File: src/rtl/alu_pkg.sv
// -----------------------------------------------------------------------------
// alu_pkg
// Shared definitions for the registered ALU family.
//   - Opcode encodings. Codes 0-7 keep the legacy combinational ALU encoding.
//     Codes 12-15 are reserved; they produce a zero result.
//   - Bit positions inside the 4-bit {Z,N,C,V} status vector.
//   - Small helpers that classify opcodes.
// -----------------------------------------------------------------------------
package alu_pkg;

    localparam int OP_W = 4;

    typedef logic [OP_W-1:0] opcode_t;

    // Legacy opcodes.
    localparam opcode_t OP_NOT   = 4'd0;
    localparam opcode_t OP_AND   = 4'd1;
    localparam opcode_t OP_XOR   = 4'd2;
    localparam opcode_t OP_OR    = 4'd3;
    localparam opcode_t OP_DEC   = 4'd4;
    localparam opcode_t OP_ADD   = 4'd5;
    localparam opcode_t OP_SUB   = 4'd6;
    localparam opcode_t OP_INC   = 4'd7;

    // Shift and pass opcodes.
    localparam opcode_t OP_SHL   = 4'd8;
    localparam opcode_t OP_SHR   = 4'd9;
    localparam opcode_t OP_SRA   = 4'd10;
    localparam opcode_t OP_PASSB = 4'd11;

    // Bit positions inside flags = {Z,N,C,V}.
    localparam int FLG_Z = 3;
    localparam int FLG_N = 2;
    localparam int FLG_C = 1;
    localparam int FLG_V = 0;

    // Opcodes that use the WIDTH+1 adder. They are the only ones that
    // produce C and V.
    function automatic logic is_arith(input opcode_t op);
        return (op == OP_DEC) || (op == OP_ADD) || (op == OP_SUB) || (op == OP_INC);
    endfunction

    // Opcodes that subtract. Bit WIDTH of the difference is then a borrow.
    function automatic logic is_subtract(input opcode_t op);
        return (op == OP_SUB) || (op == OP_DEC);
    endfunction

    // Opcodes whose second operand is the constant 1.
    function automatic logic is_unit_step(input opcode_t op);
        return (op == OP_INC) || (op == OP_DEC);
    endfunction

endpackage : alu_pkg

File: src/rtl/alu_core.sv
// -----------------------------------------------------------------------------
// alu_core
// Pure combinational ALU function with no state. It can be reused in any
// datapath.
//   sel    in  4      opcode (alu_pkg::OP_*)
//   a      in  WIDTH  operand a
//   b      in  WIDTH  operand b; shift amount = b[SHW-1:0]
//   result out WIDTH  result, truncated to WIDTH
//   flags  out 4      {Z,N,C,V} for result
// C carries the carry-out for add/inc and the borrow for sub/dec.
// V is signed overflow for opcodes 4-7. C and V are zero for every other op.
// -----------------------------------------------------------------------------
module alu_core
    import alu_pkg::*;
#(
    parameter int WIDTH = 32
) (
    input  logic [3:0]       sel,
    input  logic [WIDTH-1:0] a,
    input  logic [WIDTH-1:0] b,
    output logic [WIDTH-1:0] result,
    output logic [3:0]       flags
);

    localparam int SHW = $clog2(WIDTH);
    localparam int MSB = WIDTH - 1;
    localparam logic [WIDTH-1:0] ONE = WIDTH'(1);

    logic [SHW-1:0]   sh;
    logic [WIDTH-1:0] arith_b;
    logic [WIDTH:0]   sum;
    logic             ovf_add;
    logic             ovf_sub;
    logic             carry;
    logic             ovf;

    assign sh = b[SHW-1:0];

    // All four arithmetic ops share one adder/subtractor. inc and dec feed
    // the constant 1 as the second operand.
    assign arith_b = is_unit_step(sel) ? ONE : b;
    assign sum     = is_subtract(sel) ? ({1'b0, a} - {1'b0, arith_b})
                                      : ({1'b0, a} + {1'b0, arith_b});

    // Add overflows when both operands have the same sign and the sum's sign
    // differs from it. Subtract overflows when the operand signs differ and
    // the result's sign differs from a's sign.
    assign ovf_add = (a[MSB] == arith_b[MSB]) && (sum[MSB] != a[MSB]);
    assign ovf_sub = (a[MSB] != arith_b[MSB]) && (sum[MSB] != a[MSB]);

    // NOTE: every variable driven here gets a default before the case, so no
    // path through the block can infer a latch.
    always_comb begin
        result = '0;
        carry  = 1'b0;
        ovf    = 1'b0;
        case (sel)
            OP_NOT:   result = ~a;
            OP_AND:   result = a & b;
            OP_XOR:   result = a ^ b;
            OP_OR:    result = a | b;
            OP_DEC,
            OP_ADD,
            OP_SUB,
            OP_INC: begin
                result = sum[WIDTH-1:0];
                carry  = sum[WIDTH];
                ovf    = is_subtract(sel) ? ovf_sub : ovf_add;
            end
            OP_SHL:   result = a << sh;
            OP_SHR:   result = a >> sh;
            OP_SRA:   result = $signed(a) >>> sh;
            OP_PASSB: result = b;
            default:  result = '0;
        endcase
    end

    always_comb begin
        flags        = 4'b0000;
        flags[FLG_Z] = (result == '0);
        flags[FLG_N] = result[MSB];
        flags[FLG_C] = carry;
        flags[FLG_V] = ovf;
    end

endmodule : alu_core

File: src/rtl/alu_pipe_acc.sv
// -----------------------------------------------------------------------------
// alu_pipe_acc
// Registered ALU with a valid/ready handshake on each side. It also has an
// internal accumulator that can replace operand a.
//   clk       in   1      rising-edge clock
//   rst_n     in   1      asynchronous active-low reset
//   in_valid  in   1      operation presented
//   in_ready  out  1      block can accept (combinational)
//   sel       in   4      opcode
//   use_acc   in   1      operand a := accumulator
//   a, b      in   WIDTH  operands
//   acc_clr   in   1      synchronous accumulator clear, independent of handshake
//   out_valid out  1      result held in the output register
//   out_ready in   1      consumer accepts
//   out       out  WIDTH  result
//   flags     out  4      {Z,N,C,V} for out
//   acc       out  WIDTH  current accumulator value
// The single output register gives a latency of 1. The register reloads in
// the same cycle it drains, so full throughput has no bubble.
// -----------------------------------------------------------------------------
module alu_pipe_acc
    import alu_pkg::*;
#(
    parameter int               WIDTH    = 32,
    parameter logic [WIDTH-1:0] ACC_INIT = '0
) (
    input  logic             clk,
    input  logic             rst_n,
    input  logic             in_valid,
    output logic             in_ready,
    input  logic [3:0]       sel,
    input  logic             use_acc,
    input  logic [WIDTH-1:0] a,
    input  logic [WIDTH-1:0] b,
    input  logic             acc_clr,
    output logic             out_valid,
    input  logic             out_ready,
    output logic [WIDTH-1:0] out,
    output logic [3:0]       flags,
    output logic [WIDTH-1:0] acc
);

    logic             accept;
    logic [WIDTH-1:0] op_a;
    logic [WIDTH-1:0] alu_result;
    logic [3:0]       alu_flags;

    // The output register can take new data when it is empty or when it is
    // being drained in this same cycle.
    assign in_ready = !out_valid || out_ready;
    assign accept   = in_valid && in_ready;

    // A clear that coincides with an accumulator op supplies ACC_INIT as the
    // operand. The op then writes its own result into acc.
    assign op_a = !use_acc ? a : (acc_clr ? ACC_INIT : acc);

    alu_core #(
        .WIDTH (WIDTH)
    ) u_core (
        .sel    (sel),
        .a      (op_a),
        .b      (b),
        .result (alu_result),
        .flags  (alu_flags)
    );

    // NOTE: state registers use non-blocking assignments, so every register
    // samples pre-edge values and the order of statements does not matter.
    always_ff @(posedge clk or negedge rst_n) begin
        if (!rst_n) begin
            out_valid <= 1'b0;
            out       <= '0;
            flags     <= '0;
        end else if (accept) begin
            out_valid <= 1'b1;
            out       <= alu_result;
            flags     <= alu_flags;
        end else if (out_ready) begin
            // Drain with nothing new to load. Data is left as is, because it
            // is meaningless once out_valid drops.
            out_valid <= 1'b0;
        end
    end

    // The accumulator updates on the same edge as out. A chain of
    // back-to-back accumulator ops therefore sees each previous result with
    // no stall.
    always_ff @(posedge clk or negedge rst_n) begin
        if (!rst_n) begin
            acc <= ACC_INIT;
        end else if (accept && use_acc) begin
            acc <= alu_result;
        end else if (acc_clr) begin
            acc <= ACC_INIT;
        end
    end

endmodule : alu_pipe_acc

File: config.mk
export PLATFORM = ihp-sg13g2
export DESIGN_NAME = alu_pipe_acc
export DESIGN_NICKNAME = d
export VERILOG_FILES = /design/src/rtl/alu_pkg.sv /design/src/rtl/alu_core.sv /design/src/rtl/alu_pipe_acc.sv
export SDC_FILE = /design/constraint.sdc
export NUM_CORES = 1
export LEC_CHECK = 0
export ABC_AREA = 0
export BUFFER_PORTS_ARGS = -buffer_cell sg13g2_buf_2
export CAP_MARGIN = 10
export CORE_MARGIN = 20
export CORE_UTILIZATION = 45
export DETAILED_ROUTE_END_ITERATION = 8
export PLACE_DENSITY = 0.74
export REMOVE_ABC_BUFFERS = 1
export SLEW_MARGIN = 10
export SYNTH_ARGS = -nofsm -noshare
export SYNTH_HDL_FRONTEND = slang
export SYNTH_HIERARCHICAL = 1
export SYNTH_SLANG_ARGS = --single-unit
File: constraint.sdc
create_clock -name clk -period 3.7 [get_ports clk]
set_input_delay 0.555 -clock clk [delete_from_list [all_inputs] [get_ports clk]]
set_output_delay 0.555 -clock clk [all_outputs]
set_load 0.005 [all_outputs]
==> results.txt, run 1 <==
----------------------------------------------------
[Clocking]
  Cell at the root of the clock tree ... sg13g2_buf_8
  Number of buffers between clock root and the deepest sink ... 2
  Source-to-sink clock delay at the later pin of the worst-skew pair ... approximately 300 ps
  CTS tree ... done
  Clock input transition at the sequential cells of the worst setup and hold paths ... ~30 ps
  Number of clock sinks seen by CTS ... 69
  Clock H-tree levels ... 4
  TritonCTS buffer count ... 17

[Timing]
  Max-slew violation count ... 0
  Final-layout worst hold slack ... 317 ps
  Period minus WS final ... 3760 ps
  Maximum operating frequency ... between 0.2 and 0.3 GHz
  Hold Vio Cnt, Final ... 0
  Post-route clock skew ... 12.7 ps
  Actual slew at the worst max-slew pin ... between 400 and 500 ps
  Period utilisation layout ... 102%
  Number of max-fanout violations in the final report ... 1
  Final worst slack ... -64.2 ps
  Relative max-transition margin ... roughly 83%
  RSZ-0062 raised after global routing ... true
  Setup total negative slack ... -64.2 ps
  Count of final setup violators ... 1

[Synthesis]
  Leading post-synthesis cells by cell area ... sg13g2_mux2_1 17%, sg13g2_dfrbpq_1 15%, sg13g2_o21ai_1 7.5%, sg13g2_buf_1 5.6%, sg13g2_mux4_1 4.8%
  Top-count cell post-synth ... sg13g2_mux2_1
  Most instantiated cells after synthesis ... 207 x sg13g2_mux2_1, 183 x sg13g2_o21ai_1, 170 x sg13g2_buf_1
  Synth area leader ... sg13g2_mux2_1
  Count of mapped cells out of synthesis ... between 1500 and 2000
  Count of warnings emitted by yosys ... 4
  Summed instance area of the synthesized netlist ... roughly 22000 um^2
  Seq/Total Area, Yosys ... 15.4%
  Number of unique standard cell types used by synthesis ... between 40 and 50
  Most used flip-flop cell after synthesis ... sg13g2_dfrbpq_1
  Area share of the leading cell type in the synthesized netlist ... 17.1%
  Register bit count reported by yosys ... 69
  Post-synthesis area per instance ... between 10 and 15 um^2

[Finish]
  Cell area after layout ... 27300 um^2
  Non-filler cells, final ... approximately 2300
  Layout filler cell count ... ~2700
  Antenna cells ... 0
  Synthesis-to-finish area growth ... 24.1%
  Final net count ... approximately 2400
  Final standard cell utilization of the core ... approximately 57%
  Area occupied by multi-input gates ... ~16000 um^2
  Ratio of cells with drive above 1 in the final layout ... 13.0%
  Area used by sequential logic in the layout ... roughly 3400 um^2

[Placed design]
  Post-Place Cells ... 2263
  Count of input and output buffers ... approximately 140
  Area after DPL ... roughly 26000 um^2
  HPWL after detailed placement ... roughly 60000 um
  Routability-driven placement congestion ratio ... 0.641
  Post-place setup slack ... -369 ps

[Routing]
  Total DRC errors in the routed layout ... 0
  Detailed-route wire length ... between 70000 and 80000 um
  First-pass iteration count of the detailed router ... 7
  Mean number of vias per cell ... just under 7
  Drt initial violations ... between 1500 and 2000
  Via count of the routed design ... approximately 16000
  Antenna viol nets, final ... 0
  Wirelength per Cell ... around 30 um

[Power]
  Leak ... ~1400 nW
  Peak VDD IR ... about 6200 uV
  Pwr Density ... 131 nW/um^2
  Final Total Pwr ... between 3 and 4 mW

[Run status]
  Failing checks ... fanout limit, setup timing
  Status ... finished, violations left

[Critical path]
  Max Fanout on Critical Path ... 8
  CP Data Arrival Time ... ~4000 ps
  Required time reported for the critical path endpoint ... 3890 ps
  Critical-path cell list ... buf_4 -> buf_8 -> buf_16 -> nor2b_1 -> mux2_2 -> nand2_1 -> o21ai_1 -> mux2_1 -> mux2_1 -> mux2_1 -> mux2_1 -> a221oi_1 -> and4_1 -> nand4_1 -> nor4_2 -> nand3b_1 -> or4_1 -> or4_1 -> or4_1 -> or3_1 -> or4_1 -> or4_1 -> nor4_2 -> mux2_1
  Critical Path Max Stage Delay ... 230 ps
  Kind of critical path ... input pin to flip-flop
  Master of the slowest instance on the critical path ... sg13g2_a221oi_1
  Endpoint type of the worst setup path ... flip-flop
  Reg-to-reg slack, setup ... 120 ps
  Worst Setup Start Kind ... input pin

[GRT]
  Pin count of the biggest net entering global routing ... 17
  Number of global-route vias before repair ... between 10000 and 15000
  Wire length of the first global-routing pass ... 106000 um
  Grt total ovfl ... 0
  Overall track demand over capacity in global routing ... 13.2%
  Antenna violations before repair ... 0

[Floorplanning]
  Die footprint ... between 60000 and 70000 um^2
  Vert. Die Dim ... around 260 um
  Num rows ... 57
  Horizontal die dimension ... ~260 um
  Well tap count ... 0
  Core outline area ... between 40000 and 50000 um^2
  Initial cell density of the core ... between 40% and 50%
  IO Count ... between 100 and 150

[Min path]
  Classification of the worst-slack hold path ... flip-flop to flip-flop

[Run]
  MaxCap Viol Count ... 0

----------------------------------------------------
logic make-up after synthesis:
kind of cell / after synthesis / synth area share [%]
simple gates: 623 / 25.4
compound gates: 433 / 20.2
buf+inv: 302 / 13.1
mux: 237 / 22.1
flops: 69 / 15.4
xor+xnor: 58 / 3.82
flip-flops by register name (all words and copies together), names as in the netlist:
| register | flops |
|---|---|
| out_valid | 1 |
| out | 32 |
| acc | 32 |
| flags | 4 |
where the power goes:
group          internal [mW]  switching [mW]  total, mW
Clock                  0.656           0.287      0.944
Sequential              1.16          0.0401       1.20
Combinational          0.665           0.772       1.44
per-layer routing:
metal	GRT usage, %	wire length [um]
Metal2	32.2	31500
Metal3	20.0	30400
Metal4	1.73	8840
Metal5	0.342	711
worst max-delay path: cells and delay by family:
kind	cells	cell delay [ps]
compound gates	2	300
buf+inv	3	270
mux	6	900
simple gates	13	1920
final cells by class:
cell class	instances	share of cell area (%)
Clock inverter	11	0.219
Multi-Input combinational cell	1351	57.9
Timing Repair Buffer	822	25.6
Inverter	57	1.15
Sequential cell	69	12.4
Clock buffer	17	2.74
repair_timing:
action / 4_1_cts / 5_1_grt
setup endpoints to repair: 1 / 6
cloned: 0 / 0
pin swaps: 1 / 44
setup buffers: 1 / 35
gates resized for setup: 0 / 62
hold buffers: 0 / 0
layout by cell type, fill, tap and decap left out, types with 16 or more instances in the layout:
cell type / n
sg13g2_inv_1: 66
sg13g2_mux2_1: 203
sg13g2_buf_8: 21
sg13g2_dfrbpq_1: 69
sg13g2_and2_1: 42
sg13g2_nor2_1: 122
sg13g2_mux4_1: 28
sg13g2_a21oi_1: 108
sg13g2_or4_1: 17
sg13g2_buf_16: 22
sg13g2_a221oi_1: 50
sg13g2_buf_2: 194
sg13g2_nand3_1: 63
sg13g2_buf_4: 16
sg13g2_xnor2_1: 48
sg13g2_nand2_1: 135
sg13g2_nand4_1: 20
sg13g2_nor2b_1: 50
sg13g2_nor3_1: 56
sg13g2_nand2b_1: 16
sg13g2_a21o_1: 32
sg13g2_or2_1: 22
sg13g2_a22oi_1: 52
sg13g2_buf_1: 586
sg13g2_o21ai_1: 183
path summary, 6_finish.rpt:
path                          from       end  cells after the start
max                        acc_clr  flags[3]                     24
min                        out[18]   out[18]                      1
max reg2reg                 acc[1]  flags[3]                     22
min reg2reg                out[18]   out[18]                      1
max in group asynchronous    rst_n   out[13]                      4
min in group asynchronous    rst_n   out[22]                      1
(Power assumes the default switching activity.)
==> run 2: changes to the inputs <==
- RECOVER_POWER: default -> 50
==> results.txt, run 2 (synthesis results as in run 1) <==
----------------------------------------------------
[Run status]
  Status ... finished, violations left
  Failing checks ... fanout limit, setup timing

[Clocking]
  Number of buffers between clock root and the deepest sink ... 2
  Clock input transition at the sequential cells of the worst setup and hold paths ... around 30 ps
  Clock H-tree levels ... 4
  CTS tree ... done
  TritonCTS buffer count ... 17
  Number of clock sinks seen by CTS ... 69
  Cell at the root of the clock tree ... sg13g2_buf_8
  Source-to-sink clock delay at the later pin of the worst-skew pair ... 300 ps

[Timing]
  RSZ-0062 raised after global routing ... true
  Setup total negative slack ... -34.5 ps
  Hold Vio Cnt, Final ... 0
  Count of final setup violators ... 1
  Max-slew violation count ... 0
  Final-layout worst hold slack ... around 310 ps
  Period utilisation layout ... 101%
  Post-route clock skew ... 12.2 ps
  Period minus WS final ... ~3700 ps
  Number of max-fanout violations in the final report ... 1
  Maximum operating frequency ... around 0.27 GHz
  Final worst slack ... -34.5 ps
  Actual slew at the worst max-slew pin ... between 400 and 500 ps
  Relative max-transition margin ... between 80% and 90%

[Routing]
  First-pass iteration count of the detailed router ... 5
  Via count of the routed design ... around 16000
  Wirelength per Cell ... just over 30 um
  Metal2 Wirelength ... around 32000 um
  Routed wl Metal3 ... approximately 30000 um
  Mean number of vias per cell ... roughly 6.9
  Drt initial violations ... 1537
  Routed wl Metal4 ... 8630 um
  Total DRC errors in the routed layout ... 0
  Antenna viol nets, final ... 0
  Detailed-route wire length ... 71500 um

[Placed design]
  Post-Place Cells ... 2263
  Count of input and output buffers ... around 140
  Post-place setup slack ... -369 ps
  HPWL after detailed placement ... between 50000 and 60000 um
  Routability-driven placement congestion ratio ... approximately 0.64
  Area after DPL ... between 20000 and 30000 um^2

[Power]
  Peak VDD IR ... roughly 6200 uV
  Pwr Density ... approximately 130 nW/um^2
  Leak ... approximately 1400 nW
  Final Total Pwr ... 3.57 mW

[Critical path]
  Top cell family by delay on the critical path ... simple AND/OR/NAND/NOR gates
  Worst Setup Start Kind ... input pin
  Required time reported for the critical path endpoint ... slightly below 4000 ps
  Master of the slowest instance on the critical path ... sg13g2_a221oi_1
  Endpoint type of the worst setup path ... flip-flop
  Count of buffer and inverter cells on the critical path ... 3
  Critical-path cell list ... buf_4 -> buf_8 -> buf_16 -> nor2b_1 -> mux2_2 -> nand2_1 -> o21ai_1 -> mux2_1 -> mux2_1 -> mux2_1 -> mux2_1 -> a221oi_1 -> and4_1 -> nand4_1 -> nor4_2 -> nand3b_1 -> or4_1 -> or4_1 -> or4_1 -> or3_1 -> or4_1 -> or4_1 -> nor4_2 -> mux2_1
  Critical Path Max Stage Delay ... between 200 and 250 ps
  Kind of critical path ... input pin to flip-flop
  Max Fanout on Critical Path ... 8
  CP Data Arrival Time ... 3920 ps

[Finish]
  Cell area after layout ... between 20000 and 30000 um^2
  Final standard cell utilization of the core ... a little under three fifths
  Commonest cells after routing, fill and taps aside ... 636 x sg13g2_buf_1, 203 x sg13g2_mux2_1, 183 x sg13g2_o21ai_1
  Antenna cells ... 0
  Synthesis-to-finish area growth ... 23.6%
  Ratio of cells with drive above 1 in the final layout ... approximately 11%
  Non-filler cells, final ... roughly 2300
  Final net count ... ~2400
  Most common library cell in the layout ignoring fill and taps ... sg13g2_buf_1
  Top flop regs ... acc: 32 flops, out: 32 flops, flags: 4 flops

[Min path]
  Classification of the worst-slack hold path ... flip-flop to flip-flop

[Floorplanning]
  Well tap count ... 0
  Horizontal die dimension ... 261 um
  IO Count ... 144
  Die footprint ... around 70000 um^2
  Num rows ... 57
  Initial cell density of the core ... between 40% and 50%
  Core outline area ... around 48000 um^2
  Vert. Die Dim ... 261 um

[GRT]
  Wire length of the first global-routing pass ... about 110000 um
  Pin count of the biggest net entering global routing ... 17
  Overall track demand over capacity in global routing ... 13.2%
  Antenna violations before repair ... 0
  Number of global-route vias before repair ... 14900
  Grt total ovfl ... 0

[Run]
  MaxCap Viol Count ... 0

----------------------------------------------------
-- run 2: timing repair --
item / CTS / global route
setup buffers: 1 / 35
gates resized for setup: 0 / 62
setup endpoints to repair: 1 / 6
hold buffers: 0 / 0
hold endpoints to repair: 0 / 0
pin swaps: 1 / 44
-- run 2: worst reg2reg max path, stage by stage, from the launching register on --
cell and delay (ps):
sg13g2_dfrbpq_1 170, sg13g2_nor2b_2 90, sg13g2_mux2_2 190, sg13g2_buf_1 100, sg13g2_inv_2 40, sg13g2_a22oi_1 70, sg13g2_a221oi_1 220, sg13g2_a21o_1 180
sg13g2_nand3_1 90, sg13g2_buf_2 100, sg13g2_and2_1 80, sg13g2_xnor2_1 130, sg13g2_a221oi_1 230, sg13g2_nand4_1 220, sg13g2_nor4_2 160, sg13g2_nand3b_1 120
sg13g2_or4_1 170, sg13g2_or4_1 220, sg13g2_or4_1 180, sg13g2_or3_1 140, sg13g2_or4_1 190, sg13g2_or4_1 170, sg13g2_nor4_2 90, sg13g2_mux2_1 120
-- run 2: power by group --
group	internal (mW)	switching (mW)	total, mW
combinational	0.650	0.772	1.42
sequential	1.16	0.0393	1.20
clock	0.656	0.287	0.944
-- run 2: path summary, 6_finish.rpt --
| kind | start | end | slack, ps | cells past startpoint |
|---|---|---|---|---|
| setup / recovery | acc_clr | flags[3] | -30 | 24 |
| setup reg to reg | acc[1] | flags[3] | 140 | 23 |
| hold / removal | out[8] | out[8] | 310 | 1 |
| max in group asynchronous | rst_n | out[13] | 2380 | 4 |
| hold reg to reg | out[8] | out[8] | 310 | 1 |
| min in group asynchronous | rst_n | out[22] | 610 | 1 |
-- run 2: area by class of cell --
type                       instances  area, um^2
clock buffer                      17         749
clock inverter                    11        59.9
fill                            2680       20400
inverter                          57         314
multi-input combinational       1351       15800
sequential                        69        3380
timing repair buffer             822        6900
-- run 2: per-layer routing --
metal   share of wire, %  GRT usage, %  vias up
Metal1                 -             -     7381
Metal2                44          32.2     7394
Metal3                42          20.0     1276
Metal4                12          1.73       64
Metal5               1.1         0.342        -
==> run 3: changes to the inputs <==
- CORE_ASPECT_RATIO: default -> 1.2
- SLEW_MARGIN: 10 -> 20
==> results.txt, run 3 (synthesis results as in run 1) <==
----------------------------------------------------
[Critical path]
  Kind of critical path ... input pin to flip-flop
  Max Fanout on Critical Path ... 8
  Worst Setup Start Kind ... input pin
  Critical-path cell list ... buf_4 -> nor2b_1 -> mux2_2 -> nor2b_1 -> a22oi_1 -> a221oi_1 -> a21o_1 -> nand3_1 -> buf_1 -> and2_1 -> xnor2_1 -> a221oi_1 -> nand4_1 -> nor4_2 -> nand3b_1 -> or4_1 -> or4_1 -> or4_1 -> or3_1 -> or4_1 -> or4_1 -> nor4_2 -> mux2_1
  Most frequent CP cell ... sg13g2_or4_1
  Required time reported for the critical path endpoint ... around 3900 ps
  CP Data Arrival Time ... a little under 4000 ps
  Endpoint type of the worst setup path ... flip-flop
  Reg2Reg Capture Point ... flags[3]
  Critical Path Max Stage Delay ... 260 ps
  Worst reg2reg path depth ... 22
  Reg-to-reg slack, setup ... 130 ps
  Top cell family by delay on the critical path ... simple AND/OR/NAND/NOR gates
  Count of buffer and inverter cells on the critical path ... 2
  Master of the slowest instance on the critical path ... sg13g2_a221oi_1
  Worst reg2reg path startpoint ... acc[1]

[Timing]
  Max-slew violation count ... 0
  Count of final setup violators ... 2
  Period utilisation layout ... 101%
  RSZ-0062 raised after global routing ... true
  Number of max-fanout violations in the final report ... 1
  Final worst slack ... -29.4 ps
  Relative max-transition margin ... between 80% and 90%
  Post-route clock skew ... around 9 ps
  Period minus WS final ... 3730 ps
  Actual slew at the worst max-slew pin ... about 330 ps
  Maximum operating frequency ... 0.268 GHz
  Hold Vio Cnt, Final ... 0

[Run]
  MaxCap Viol Count ... 0

[Min path]
  Classification of the worst-slack hold path ... flip-flop to flip-flop
  Hold-critical path endpoint ... out[17]
  Number of cells traversed by the worst hold path ... 1
  HP Start ... out[17]

[Power]
  Share of total power in combinational logic ... between 30 and 40%
  Switch share ... between 30% and 40%
  Pwr Density ... ~130 nW/um^2
  Internal Dissipation ... between 2 and 2.5 mW
  Switching component of the power ... approximately 1.1 mW
  Part of the power in the clock network ... a little over a quarter
  Peak VDD IR ... 6390 uV
  Leak ... around 1500 nW
  Sequential share of power ... approximately a third
  Final Total Pwr ... about 3.5 mW

[Clocking]
  Cell at the root of the clock tree ... sg13g2_buf_8
  CTS tree ... done
  TritonCTS buffer count ... 17
  Source-to-sink clock delay at the later pin of the worst-skew pair ... ~300 ps
  Number of buffers between clock root and the deepest sink ... 2
  Clock H-tree levels ... 4
  Number of hold buffers added after cts ... 0
  Clock input transition at the sequential cells of the worst setup and hold paths ... about 30 ps
  Number of clock sinks seen by CTS ... approximately 70

[Placed design]
  Area after DPL ... approximately 26000 um^2
  Post-place setup slack ... -263 ps
  Routability-driven placement congestion ratio ... 0.671
  HPWL after detailed placement ... roughly 60000 um
  Count of input and output buffers ... 143

[Finish]
  Area used by sequential logic in the layout ... between 3000 and 4000 um^2
  Cell area after layout ... between 20000 and 30000 um^2
  Final standard cell utilization of the core ... 56.6%
  Antenna cells ... 0
  Layout filler cell count ... ~2800
  Most common library cell in the layout ignoring fill and taps ... sg13g2_buf_1
  Synthesis-to-finish area growth ... 23.4%
  Commonest cells after routing, fill and taps aside ... 642 x sg13g2_buf_1, 203 x sg13g2_mux2_1, 183 x sg13g2_o21ai_1
  Final net count ... roughly 2400
  Top flop regs ... acc: 32 flops, out: 32 flops, flags: 4 flops
  Area occupied by multi-input gates ... about 16000 um^2
  Ratio of cells with drive above 1 in the final layout ... between 10 and 15%

[Run status]
  Failing checks ... fanout limit, setup timing
  Status ... finished, violations left

[Floorplanning]
  IO Count ... between 100 and 150
  Vert. Die Dim ... between 200 and 300 um
  Horizontal die dimension ... roughly 240 um
  Num rows ... between 60 and 70
  Well tap count ... 0
  Die footprint ... 68300 um^2
  Core outline area ... 48000 um^2
  Initial cell density of the core ... 45.9%

[GRT]
  Antenna violations before repair ... 0
  Number of global-route vias before repair ... ~15000
  Wire length of the first global-routing pass ... just over 100000 um
  Grt total ovfl ... 0
  Pin count of the biggest net entering global routing ... 17
  Overall track demand over capacity in global routing ... around 13%

[Routing]
  First-pass iteration count of the detailed router ... 5
  Drt initial violations ... between 1500 and 2000
  Antenna viol nets, final ... 0
  Detailed-route wire length ... 69500 um
  Routed wl Metal3 ... between 20000 and 30000 um
  Total DRC errors in the routed layout ... 0
  Wirelength per Cell ... 29.7 um
  Metal2 Wirelength ... ~31000 um
  Routed wl Metal4 ... roughly 9300 um
  Via count of the routed design ... 16000
  Mean number of vias per cell ... about 7

----------------------------------------------------
-- run 3: worst max-delay path by stage --
stage	slack, ps	startpoint	cells after the start	end
2_1_floorplan	-710	sel[3]	18	flags[3]
3_3_place_gp	-190	use_acc	23	flags[3]
3_5_place_dp	-260	use_acc	23	flags[3]
4_1_cts	10	acc_clr	22	flags[3]
5_1_grt	-180	b[0]	25	flags[3]
6_report	-30	acc_clr	23	flags[3]
-- run 3: metal layers --
metal / track usage (%) / share of wire [%] / vias up
Metal5: 0.0507 / 0.41 / -
Metal4: 1.79 / 13 / 34
Metal3: 18.8 / 41 / 1266
Metal2: 32.8 / 45 / 7264
Metal1: - / - / 7393
-- run 3: power by group through the flow --
stage                     Combinational, mW  Sequential [mW]  Clock [mW]
final                                  1.41             1.20       0.928
after global placement                 1.33             1.20           0
after CTS                              1.36             1.20       0.942
after global routing                   1.51             1.21       0.970
after detailed placement               1.35             1.21           0
after floorplan                       0.715             1.20           0
-- run 3: final cells by class --
cell class | count | area share, %
Clock inverter | 11 | 0.220
Clock buffer | 17 | 2.76
Timing Repair Buffer | 833 | 25.1
Sequential cell | 69 | 12.4
Multi-Input combinational cell | 1351 | 58.3
Inverter | 57 | 1.16
-- run 3: stage by stage --
step / instances / hold WS, ps / TNS, ps
2_1_floorplan: 1477 / 301 / -6260
3_3_place_gp: 2282 / 297 / -822
3_5_place_dp: 2282 / 301 / -1560
4_1_cts: 2310 / 310 / 0
5_1_grt: 2338 / 319 / -719
6_report: 2338 / 311 / -39.1
-- run 3: repair_timing --
item,CTS,global route
setup endpoints to repair,0,9
endpoints found under the hold margin,0,0
resized for setup,0,41
setup buffers,0,28
